===== config.mk =====
export PLATFORM = asap7
export DESIGN_NAME = plaintext_byte_streamer_flat
export DESIGN_NICKNAME = d
export VERILOG_FILES = /design/src/rtl/plaintext_byte_streamer_if.sv /design/src/rtl/plaintext_byte_streamer.sv /design/src/flat_wrapper.sv
export SDC_FILE = /design/constraint.sdc
export NUM_CORES = 1
export LEC_CHECK = 0
export BUFFER_PORTS_ARGS = -buffer_cell BUFx2_ASAP7_75t_R
export CAP_MARGIN = 20
export CORE_ASPECT_RATIO = 1.2
export CORE_MARGIN = 1.5
export CORE_UTILIZATION = 61
export CORNER = TC
export CTS_CLUSTER_DIAMETER = 15
export CTS_CLUSTER_SIZE = 20
export DETAILED_ROUTE_END_ITERATION = 16
export PLACE_DENSITY = 0.82
export SKIP_LAST_GASP = 1
export SYNTH_ARGS = -nofsm -noshare
export SYNTH_HDL_FRONTEND = slang
export SYNTH_SLANG_ARGS = --single-unit

===== constraint.sdc =====
# times in ps, capacitances in fF
create_clock -name clk_i -period 930 [get_ports clk_i]
set_input_delay 186 -clock clk_i [delete_from_list [all_inputs] [get_ports clk_i]]
set_output_delay 186 -clock clk_i [all_outputs]
set_load 1 [all_outputs]

===== src/rtl/plaintext_byte_streamer_if.sv =====
// Bundle between the AES output side, the byte consumer and the plaintext streamer.
// Handshake: a byte moves on every rising edge where byte_valid_o and byte_ready_i are both high;
// once byte_valid_o rises, byte_o/last_o hold until that transfer, and ready may lead valid.
interface plaintext_byte_streamer_if #(
  parameter int TEXT_WIDTH = 128,
  parameter int CNT_WIDTH  = 16
);
  logic                  finish_i;
  logic [TEXT_WIDTH-1:0] plaintext_i;
  logic                  full_o;
  logic                  overflow_o;
  logic [7:0]            byte_o;
  logic                  byte_valid_o;
  logic                  byte_ready_i;
  logic                  last_o;
  logic [CNT_WIDTH-1:0]  block_count_o;
  logic                  stream_state_o;

  modport slave (
    input  finish_i, plaintext_i, byte_ready_i,
    output full_o, overflow_o, byte_o, byte_valid_o, last_o, block_count_o, stream_state_o
  );

  modport master (
    output finish_i, plaintext_i, byte_ready_i,
    input  full_o, overflow_o, byte_o, byte_valid_o, last_o, block_count_o, stream_state_o
  );
endinterface


===== src/rtl/plaintext_byte_streamer.sv =====
// Buffers AES plaintext blocks in a small FIFO and serializes them MSB-byte-first
// onto a valid/ready byte stream, counting fully streamed blocks.
module plaintext_byte_streamer #(
  parameter int TEXT_WIDTH = 128,
  parameter int DEPTH      = 2,
  parameter int CNT_WIDTH  = 16
) (
  input  logic clk_i,
  input  logic rst_i,
  plaintext_byte_streamer_if.slave bus
);
  localparam int NB    = TEXT_WIDTH / 8;
  localparam int IDX_W = (NB > 1) ? $clog2(NB) : 1;
  localparam int PTR_W = (DEPTH > 1) ? $clog2(DEPTH) : 1;
  localparam int CW    = $clog2(DEPTH + 1);

  typedef enum logic {S_IDLE = 1'b0, S_STREAM = 1'b1} state_t;

  state_t                r_state;
  logic [TEXT_WIDTH-1:0] r_mem [DEPTH];
  logic [PTR_W-1:0]      r_wr_ptr;
  logic [PTR_W-1:0]      r_rd_ptr;
  logic [CW-1:0]         r_count;
  logic                  r_full;
  logic                  r_overflow;
  logic [TEXT_WIDTH-1:0] r_shift;
  logic [IDX_W-1:0]      r_idx;
  logic                  r_valid;
  logic                  r_last;
  logic [CNT_WIDTH-1:0]  r_block_count;

  logic                  w_xfer;
  logic                  w_final;
  logic                  w_nonempty;
  logic                  w_pop;
  logic                  w_push;
  logic [CW-1:0]         w_count_next;
  logic [TEXT_WIDTH-1:0] w_head;

  function automatic logic [PTR_W-1:0] ptr_inc(input logic [PTR_W-1:0] p);
    return (p == PTR_W'(DEPTH - 1)) ? '0 : p + PTR_W'(1);
  endfunction

  assign w_xfer       = r_valid & bus.byte_ready_i;
  assign w_final      = w_xfer & r_last;
  assign w_nonempty   = (r_count != '0);
  // The shift register refills either from idle or on the final byte, so blocks run gap-free.
  assign w_pop        = w_nonempty & ((r_state == S_IDLE) | w_final);
  assign w_push       = bus.finish_i & ((r_count < CW'(DEPTH)) | w_pop);
  assign w_count_next = r_count + CW'(w_push) - CW'(w_pop);
  assign w_head       = r_mem[r_rd_ptr];

  always_ff @(posedge clk_i) begin
    if (w_push) r_mem[r_wr_ptr] <= bus.plaintext_i;
  end

  always_ff @(posedge clk_i or posedge rst_i) begin
    if (rst_i) begin
      r_wr_ptr   <= '0;
      r_rd_ptr   <= '0;
      r_count    <= '0;
      r_full     <= 1'b0;
      r_overflow <= 1'b0;
    end else begin
      if (w_push) r_wr_ptr <= ptr_inc(r_wr_ptr);
      if (w_pop)  r_rd_ptr <= ptr_inc(r_rd_ptr);
      r_count <= w_count_next;
      r_full  <= (w_count_next == CW'(DEPTH));
      if (bus.finish_i && !w_push) r_overflow <= 1'b1;
    end
  end

  always_ff @(posedge clk_i or posedge rst_i) begin
    if (rst_i) begin
      r_state       <= S_IDLE;
      r_shift       <= '0;
      r_idx         <= '0;
      r_valid       <= 1'b0;
      r_last        <= 1'b0;
      r_block_count <= '0;
    end else begin
      case (r_state)
        S_IDLE: begin
          if (w_pop) begin
            r_shift <= w_head;
            r_idx   <= '0;
            r_valid <= 1'b1;
            r_last  <= (NB == 1);
            r_state <= S_STREAM;
          end
        end
        S_STREAM: begin
          if (w_xfer) begin
            if (!r_last) begin
              r_shift <= r_shift << 8;
              r_idx   <= r_idx + IDX_W'(1);
              r_last  <= (r_idx == IDX_W'(NB - 2));
            end else begin
              r_block_count <= r_block_count + CNT_WIDTH'(1);
              if (w_pop) begin
                r_shift <= w_head;
                r_idx   <= '0;
                r_last  <= (NB == 1);
              end else begin
                r_shift <= '0;
                r_valid <= 1'b0;
                r_last  <= 1'b0;
                r_state <= S_IDLE;
              end
            end
          end
        end
        default: r_state <= S_IDLE;
      endcase
    end
  end

  assign bus.byte_o         = r_shift[TEXT_WIDTH-1 -: 8];
  assign bus.byte_valid_o   = r_valid;
  assign bus.last_o         = r_last;
  assign bus.full_o         = r_full;
  assign bus.overflow_o     = r_overflow;
  assign bus.block_count_o  = r_block_count;
  assign bus.stream_state_o = r_state;
endmodule


===== src/flat_wrapper.sv =====
// flat-port wrapper written by rule: the top's interface ports become plain ports
module plaintext_byte_streamer_flat 
#(
  parameter int TEXT_WIDTH = 128,
  parameter int DEPTH      = 2,
  parameter int CNT_WIDTH  = 16
)
  (clk_i, rst_i, bus_finish_i, bus_plaintext_i, bus_byte_ready_i, bus_full_o, bus_overflow_o, bus_byte_o, bus_byte_valid_o, bus_last_o, bus_block_count_o, bus_stream_state_o);
  plaintext_byte_streamer_if #(.TEXT_WIDTH(TEXT_WIDTH), .CNT_WIDTH(CNT_WIDTH)) bus_i ();
  input  logic clk_i;
  input  logic rst_i;
  input wire logic [$bits(bus_i.finish_i)-1:0] bus_finish_i;
  input wire logic [$bits(bus_i.plaintext_i)-1:0] bus_plaintext_i;
  input wire logic [$bits(bus_i.byte_ready_i)-1:0] bus_byte_ready_i;
  output wire logic [$bits(bus_i.full_o)-1:0] bus_full_o;
  output wire logic [$bits(bus_i.overflow_o)-1:0] bus_overflow_o;
  output wire logic [$bits(bus_i.byte_o)-1:0] bus_byte_o;
  output wire logic [$bits(bus_i.byte_valid_o)-1:0] bus_byte_valid_o;
  output wire logic [$bits(bus_i.last_o)-1:0] bus_last_o;
  output wire logic [$bits(bus_i.block_count_o)-1:0] bus_block_count_o;
  output wire logic [$bits(bus_i.stream_state_o)-1:0] bus_stream_state_o;
  assign bus_i.finish_i = bus_finish_i;
  assign bus_i.plaintext_i = bus_plaintext_i;
  assign bus_i.byte_ready_i = bus_byte_ready_i;
  assign bus_full_o = bus_i.full_o;
  assign bus_overflow_o = bus_i.overflow_o;
  assign bus_byte_o = bus_i.byte_o;
  assign bus_byte_valid_o = bus_i.byte_valid_o;
  assign bus_last_o = bus_i.last_o;
  assign bus_block_count_o = bus_i.block_count_o;
  assign bus_stream_state_o = bus_i.stream_state_o;
  plaintext_byte_streamer #(.TEXT_WIDTH(TEXT_WIDTH), .DEPTH(DEPTH), .CNT_WIDTH(CNT_WIDTH)) u_core (.clk_i(clk_i), .rst_i(rst_i), .bus(bus_i));
endmodule

# Word level (Yosys, flattened, before mapping)

Memory sizes are Yosys's and may differ from the RTL's.
Index checks and enable logic that the tools add are counted.

$add $sub $neg: 6
Multipliers: 0
Div/mod/pow operators: 0
Magnitude comparators: 1
Eq/ne operators: 6
Shift operators: 0
Mux-type cells: 26
Bitwise logic cells: 7
Reductions and logical operators: 6

Operators by type and width:

| kind                  | number |
|---|---|
| $mux 128              | 4 |
| $pmux 128 s2          | 1 |
| $add 16x1->16 const B | 1 |
| $mux 1                | 14 |
| $mux 4                | 3 |
| $pmux 4 s2            | 1 |
| $ne 2x2->1 const B    | 3 |
| $pmux 1 s2            | 3 |
| $add 4x1->4 const B   | 1 |
| $and 1x1->1           | 4 |
| $eq 4x4->1 const B    | 1 |
| $reduce_and 4->1      | 1 |
| $reduce_and 3->1      | 1 |
| $add 1x1->1 const B   | 2 |
| $add 2x1->2           | 1 |
| $eq 2x2->1 const B    | 1 |
| $lt 2x2->1 const B    | 1 |
| $ne 2x1->1 const B    | 1 |
| $or 1x1->1            | 2 |
| $reduce_and 2->1      | 1 |
| $reduce_bool 2->1     | 1 |
| $sub 2x1->2           | 1 |
| $logic_and 1x1->1     | 1 |
| $logic_not 1->1       | 1 |
| $not 1->1             | 1 |

Register bits: 157
Latch bits: 0
Memory bits (writable): 256
Bits in read-only memories: 0
Bits of input ports: 132
Logic and storage cells: 64
Memories: 1

Memories:

| name         | depth | bits a word | read ports | clocked after memory_dff | wr ports | RTL line                      | source |
|---|---|---|---|---|---|---|---|
| u_core.r_mem | 2     | 128         | 1          | 0                        | 1        | plaintext_byte_streamer.sv:20 | `logic [TEXT_WIDTH-1:0] r_mem [DEPTH];` |

# Depth between registers and ports, before layout

Gate-level depths: netlist of run 1.

Word-level depth: 9
Mapped depth: 8
Gate-level depth less buffers: 4

# Worst setup path after synthesis of run 1

No wires, ideal clock.

Path kind: input-to-reg
From: in bus_byte_ready_i
To: mem u_core.r_mem[0][100]
Library setup time: 20.9 ps
Arrival time: 346.4 ps
Data required time: 909.1 ps
Slack: 562.8 ps
Cell stages on the path: 7
Cell sequence: INVx1 OA31x2 AO21x1 BUFx2 BUFx4f BUFx3 OAI22x1

Word-level cells in the longest chain between the ends: 8

RTL lines:

| what                         | RTL line                      | source |
|---|---|---|
| from (decl)                  | flat_wrapper.sv:14            | `input wire logic [$bits(bus_i.byte_ready_i)-1:0] bus_byte_ready_i;` |
| $and 1x1->1                  | plaintext_byte_streamer.sv:44 | `assign w_xfer = r_valid & bus.byte_ready_i;` |
| $and 1x1->1                  | plaintext_byte_streamer.sv:45 | `assign w_final = w_xfer & r_last;` |
| $or 1x1->1                   | plaintext_byte_streamer.sv:48 | `assign w_pop = w_nonempty & ((r_state == S_IDLE) \| w_final);` |
| $and 1x1->1                  | plaintext_byte_streamer.sv:48 |  |
| $or 1x1->1                   | plaintext_byte_streamer.sv:49 | `assign w_push = bus.finish_i & ((r_count < CW'(DEPTH)) \| w_pop);` |
| $and 1x1->1                  | plaintext_byte_streamer.sv:49 |  |
| $mux 1                       | plaintext_byte_streamer.sv:54 | `if (w_push) r_mem[r_wr_ptr] <= bus.plaintext_i;` |
| $mux 1 (not written as such) | plaintext_byte_streamer.sv:54 |  |
| to (decl)                    | plaintext_byte_streamer.sv:20 |  |

Every way passes these cells.

# Worst setup path after layout of run 1

From: reg u_core.r_last (netlist: u_core.bus.last_o)
To: reg u_core.r_shift[28]

Word-level cells in the longest chain between the ends: 7
Elaborated cells between the ends (all ways): 9
Those cells by class: 1 x eq/ne; 4 x mux; 3 x bitwise; 1 x reduce/logical

RTL lines:

| what                   | RTL line                       | source |
|---|---|---|
| from (decl)            | plaintext_byte_streamer.sv:29  | `logic r_last;` |
| from (signal assigned) | plaintext_byte_streamer.sv:88  | `r_last <= (NB == 1);` |
| from (signal assigned) | plaintext_byte_streamer.sv:97  | `r_last <= (r_idx == IDX_W'(NB - 2));` |
| from (signal assigned) | plaintext_byte_streamer.sv:103 | `r_last <= (NB == 1);` |
| $and 1x1->1            | plaintext_byte_streamer.sv:45  |  |
| $or 1x1->1             | plaintext_byte_streamer.sv:48  |  |
| $and 1x1->1            | plaintext_byte_streamer.sv:48  |  |
| $mux 128               | plaintext_byte_streamer.sv:100 | `if (w_pop) begin` |
| $mux 128               | plaintext_byte_streamer.sv:94  | `if (!r_last) begin` |
| $mux 128               | plaintext_byte_streamer.sv:93  | `if (w_xfer) begin` |
| $pmux 128 s2           | plaintext_byte_streamer.sv:82  | `case (r_state)` |
| to (signal assigned)   | plaintext_byte_streamer.sv:85  | `r_shift <= w_head;` |
| to (signal assigned)   | plaintext_byte_streamer.sv:95  | `r_shift <= r_shift << 8;` |
| to (signal assigned)   | plaintext_byte_streamer.sv:101 | `r_shift <= w_head;` |
| to (decl)              | plaintext_byte_streamer.sv:26  | `logic [TEXT_WIDTH-1:0] r_shift;` |

Several ways; a longest one is shown, not always the timed one. The select of a mux whose other input is x is not followed.
A chain may end at the register's enable or synchronous reset.

==> results of run 1 <==
==> final timing paths <==
path | start | end | slack [ps] | depth (start not counted)
setup / recovery | u_core.bus.last_o | u_core.r_shift[28] | 381 | 6
hold / removal | u_core.r_mem[1][108] | u_core.r_mem[1][108] | 51 | 1
hold reg to reg | u_core.r_mem[1][108] | u_core.r_mem[1][108] | 51 | 1
max in group asynchronous | rst_i | u_core.r_shift[71] | 618 | 3
setup reg to reg | u_core.bus.last_o | u_core.r_shift[28] | 381 | 6
min in group asynchronous | rst_i | u_core.bus.block_count_o[12] | 120 | 2
==> layer usage <==
metal  up-vias  wire length, µm  global-route usage [%]
M2       10400             1960                    26.4
M6           0                0                       0
M4         153              706                    2.48
M5           0              185                    2.39
M7           -                0                       0
M1        6769                -                       -
M3        1394             3050                    24.1
==> placed cells by master (no fill, tap or decap), types with 9 or more instances in the layout <==
cell type    Yosys  layout
INVx1          157     154
AO32x1           9       9
XNOR2x2         12      12
TIEHIx1          1     157
OR2x2          123     123
DFFHQNx1       256     256
BUFx3           29      11
DFFASRHQNx1    157     157
OAI22x1        258     258
AND4x1         120     120
OAI21x1        121     121
BUFx16f          0      22
BUFx2          139     176
NAND2x1        275     275
AO221x1        120     120
==> state kept, by name (all words and copies together), names as in the netlist <==
name and flops:
u_core.bus.byte_valid_o 1, u_core.r_rd_ptr 1, u_core.bus.full_o 1, u_core.r_wr_ptr 1, u_core.r_mem 256, u_core.r_count 2, u_core.bus.stream_state_o 1, u_core.r_idx 4
u_core.bus.last_o 1, u_core.r_shift 128, u_core.bus.overflow_o 1, u_core.bus.block_count_o 16
==> layout make-up <==
type | count | area, µm²
Fill cell | 2299 | 154
Sequential cell | 413 | 134
Multi-Input combinational cell | 1100 | 126
Timing Repair Buffer | 180 | 14.0
Clock buffer | 41 | 8.75
Inverter | 160 | 7.19
Tie cell | 157 | 6.87
Tap cell | 172 | 5.02
Clock inverter | 1 | 0.117
==> power by group <==
part | internal, mW | switching (mW) | total [mW]
Clock | 0.190 | 0.179 | 0.370
Combinational | 0.0166 | 0.0347 | 0.0516
Sequential | 0.440 | 0.000816 | 0.441
==> metrics by stage <==
step                instance area, µm²  power, mW
floorplan                          290      0.486
global placement                   293      0.505
detailed placement                 293      0.506
CTS                                302      0.863
global route                       302      0.879
finish                             302      0.862
==> worst reg2reg max path, stage delays in order (launching register included) <==
cell         delay (ps)
DFFASRHQNx1          61
BUFx3                68
INVx2                53
AO31x2               44
AND2x2               86
BUFx3               144
AO221x1              73
==> cell families after synthesis <==
logic type                count (synthesis)  share of synthesized area, %
AOI/OAI and AO/OA                       529                          25.7
DFF                                     413                          47.4
and+or+nand+nor                         553                          17.8
xor gates and xnor gates                 18                          1.04
other                                     1                        0.0154
buffers and inverters                   355                          8.12
==> impl_metrics.json, run 1 <==
{
  "clk_path_buf_depth": 3,
  "via_count": 18700,
  "fp.dieH_um": 26.6,
  "synth_ff_type": "DFFHQNx1",
  "dp.final_hpwl_um": 3610,
  "critPathBufInv": 3,
  "maxCapViolCount": 0,
  "crit_chain": "BUFx3 > INVx2 > AO31x2 > AND2x2 > BUFx3 > AO221x1",
  "drt_pass1_iterations": 5,
  "grt_max_degree": 130,
  "clk_latency_ps": 95,
  "cts_buffers": 24,
  "area_growth_pct": 6.68,
  "crit_top_cell": "BUFx3",
  "setup_viol": 0,
  "yosysTopAreaCell": "DFFHQNx1",
  "crit_arrival_ps": 623,
  "finalWeightedCongestion": 0.555,
  "pre_cts_ws_ps": 381,
  "die_w_um": 22.7,
  "synth-seq-cells": 413,
  "nets": 2168,
  "cts_tree": "done",
  "hold_class": "reg -> reg",
  "vias_per_cell": 8.41,
  "netlist_area_um2": 283,
  "grt_pass1_wl_um": 9070,
  "dieArea_um2": 603,
  "rsz0062_at_grt": "no",
  "first_iter_violations": 657,
  "initial_utilization_pct": 62.1,
  "cts_resized": 0,
  "tightest_slew_ps": 299,
  "worst_path_max_delay_cell": "BUFx3",
  "criticalPathCategory": "reg -> reg",
  "finalSetupTns_ps": 0,
  "synth_commonest_cells": "NAND2x1 (275), OAI22x1 (258), DFFHQNx1 (256), DFFASRHQNx1 (157), INVx1 (157)",
  "fin_cells": 2224,
  "wire_per_inst_um": 2.65,
  "endpoint_kind": "register",
  "synth_top_area_share_pct": 26.4,
  "grt_overflow": 0,
  "hold_ws_ps": 50.6,
  "grt.total_usage_pct": 11.4,
  "syn_area_per_cell_um2": 0.152,
  "cts_sinks": 413,
  "yosysWarnings": 1,
  "critPathRequiredTime_ps": 1004,
  "row_count": 86,
  "relSlewSlack_pct": 6.70,
  "async_reset_ff_share_pct": 38.0,
  "coreArea_um2": 456,
  "final_hold_viol_count": 0,
  "diodes": 0,
  "ios": 161,
  "power_density_nw_per_um2": 2850,
  "critical_path.max_fanout": 74,
  "period_share_pct": 59.0,
  "fin_util_pct": 66.2,
  "port_buffers": 160,
  "fmax_mhz": 1820,
  "startpoint_type": "register",
  "skew_ps": 9.49,
  "synth_cells": 1869,
  "maxSlewViolCount": 0,
  "finalCriticalPeriod_ps": 549,
  "vdd_drop_max_v": 0.00155,
  "yosysSeqAreaShare_pct": 47.4,
  "leakagePower_nw": 260,
  "placed_cells": 2182,
  "setup_ws_ps": 381,
  "htreeDepth": 1,
  "cts.clk_slew.worst_paths_ps": 16,
  "drc": 0,
  "cts_hold_buf": 0,
  "ant_nets": 0,
  "drive_gt1_share_pct": 18.7,
  "netlist_top_cells_area": "DFFHQNx1 (26%), DFFASRHQNx1 (21%), OAI22x1 (13%)",
  "cts.root.buffer_cell": "BUFx8",
  "postCtsSetupBuffers": 0,
  "slowest_delay_ps": 105,
  "synth_most_common_cell": "NAND2x1",
  "status": "finished, final reports clean",
  "synth_cell_types": 34,
  "crit_family": "buffers and inverters",
  "drt-total-wl_um": 5890,
  "grt_pass1_vias": 17100
}
No activity file was read; power rests on OpenSTA's default activity.
==> inputs of run 2 (changes only) <==
==> constraint.sdc (replaced) <==
# times in ps, capacitances in fF
create_clock -name clk_i -period 570 [get_ports clk_i]
set_input_delay 114 -clock clk_i [delete_from_list [all_inputs] [get_ports clk_i]]
set_output_delay 114 -clock clk_i [all_outputs]
set_load 1 [all_outputs]
==> run 2 against run 1 <==
Against the previous run: register-to-register slack got worse by 230 ps; sequential power increased by 63%; sequential share of layout area decreased by 0.31 points; routed wire length decreased by 2.4%; design area increased by 0.70%; hold slack got worse by 9.9 ps; count of clock-buffer cells in the layout increased by 2; via count decreased by 0.55%; clock skew increased by 0.99 ps; critical path type is now reg -> out; power increased by 63%; combinational power increased by 62%; non-clock buffer count increased by 10.
==> impl_metrics.json, run 2 (synthesized netlist as in run 1, its figures left out) <==
{
  "status": "finished, final reports clean",
  "cts_hold_buf": 0,
  "grt_pass1_wl_um": 8970,
  "relSlewSlack_pct": 9.36,
  "hold_class": "in -> reg",
  "wire_per_inst_um": 2.57,
  "drive_gt1_share_pct": 19.2,
  "critical_path.max_fanout": 124,
  "final_hold_viol_count": 0,
  "power_density_nw_per_um2": 4630,
  "finalCriticalPeriod_ps": 458,
  "ant_nets": 0,
  "wl_m2_um": 1940,
  "ios": 161,
  "worst_path_max_delay_cell": "DFFASRHQNx1",
  "criticalPathCategory": "reg -> out",
  "cts_buffers": 24,
  "m4_length_um": 686,
  "placed_cell_area_um2": 295,
  "cts.clk_slew.worst_paths_ps": 18,
  "initial_utilization_pct": 62.1,
  "wl_m3_um": 2930,
  "cts.root.buffer_cell": "BUFx8",
  "period_share_pct": 80.3,
  "maxCapViolCount": 0,
  "startpoint_type": "register",
  "tightest_slew_ps": 290,
  "crit_family": "buffers and inverters",
  "vdd_drop_max_v": 0.00331,
  "cts_sinks": 413,
  "crit_chain": "INVx3 > BUFx6f > BUFx2",
  "finalSetupTns_ps": 0,
  "leakagePower_nw": 266,
  "holdPathStages": 3,
  "slowest_delay_ps": 93,
  "cts_resized": 0,
  "maxSlewViolCount": 0,
  "area_growth_pct": 7.43,
  "fin_cells": 2236,
  "crit_arrival_ps": 344,
  "row_count": 86,
  "fmax_mhz": 2180,
  "grt_max_degree": 130,
  "clk_path_buf_depth": 3,
  "postCtsSetupBuffers": 0,
  "final_cell_mix": "NAND2x1 (275), OAI22x1 (258), DFFHQNx1 (256)",
  "die_w_um": 22.7,
  "dp.final_hpwl_um": 3620,
  "finalWeightedCongestion": 0.559,
  "coreArea_um2": 456,
  "fin_util_pct": 66.7,
  "setup_ws_ps": 112,
  "mostFrequentLayoutCell": "NAND2x1",
  "first_iter_violations": 649,
  "final_area_um2": 304,
  "drt_pass1_iterations": 4,
  "critPathRequiredTime_ps": 456,
  "skew_ps": 10.5,
  "cts_tree": "done",
  "htreeDepth": 1,
  "top_register": "u_core.r_mem",
  "power_mw": 1.41,
  "largest_reg_flops": 256,
  "drc": 0,
  "setup_viol": 0,
  "placed_cells": 2192,
  "clk_latency_ps": 95,
  "endpoint_kind": "primary output",
  "grt_pass1_vias": 17000,
  "pre_cts_ws_ps": 165,
  "diodes": 0,
  "dieArea_um2": 603,
  "fp.dieH_um": 26.6,
  "nets": 2178,
  "drt-total-wl_um": 5750,
  "ff2ff_path_depth": 4,
  "port_buffers": 160,
  "via_count": 18600,
  "worstSetupPathDepth": 3,
  "grt.total_usage_pct": 11.2,
  "critPathBufInv": 3,
  "rsz0062_at_grt": "no",
  "grt_overflow": 0,
  "hold_ws_ps": 40.6,
  "vias_per_cell": 8.32
}
## run 2: cell count changes in the layout (fill, tap and decap cells not counted), sizes merged
cell  delta
BUF     +12
## run 2: final cells by class
| cell class | count | area (µm²) |
|---|---|---|
| clock buffer | 43 | 8.89 |
| clock inverter | 1 | 0.117 |
| fill | 2246 | 152 |
| inverter | 160 | 7.19 |
| multi-input combinational | 1100 | 126 |
| sequential | 413 | 134 |
| tap | 172 | 5.02 |
| tie | 157 | 6.87 |
| timing repair buffer | 190 | 16.0 |
## run 2: final timing paths
check                      slack, ps                     endpoint                 startpoint
setup / recovery                 112           bus_stream_state_o  u_core.bus.stream_state_o
hold / removal                    41          u_core.r_mem[1][76]        bus_plaintext_i[76]
setup reg to reg                 153            u_core.r_shift[6]  u_core.bus.stream_state_o
hold reg to reg                   51         u_core.r_mem[1][100]       u_core.r_mem[1][100]
max in group asynchronous        363  u_core.bus.block_count_o[7]                      rst_i
min in group asynchronous         42           u_core.r_shift[98]                      rst_i
## run 2: layer usage
layer / share of wire, % / up-vias / track usage (%)
M2: 34 / 10300 / 26.2
M7: 0 / - / 0
M1: - / 6787 / -
M3: 51 / 1330 / 23.2
M4: 12 / 142 / 2.74
M6: 0 / 0 / 0
M5: 3.3 / 2 / 2.45
## run 2: worst min-delay path, delay by kind of cell
kind            cells  cell delay (ps)
compound gates      1                9
buf+inv             1               16
simple gates        1               10
## run 2: power breakdown
| part | switching [mW] | internal [mW] |
|---|---|---|
| clock | 0.291 | 0.314 |
| sequential | 0.00139 | 0.718 |
| combinational | 0.0562 | 0.0274 |
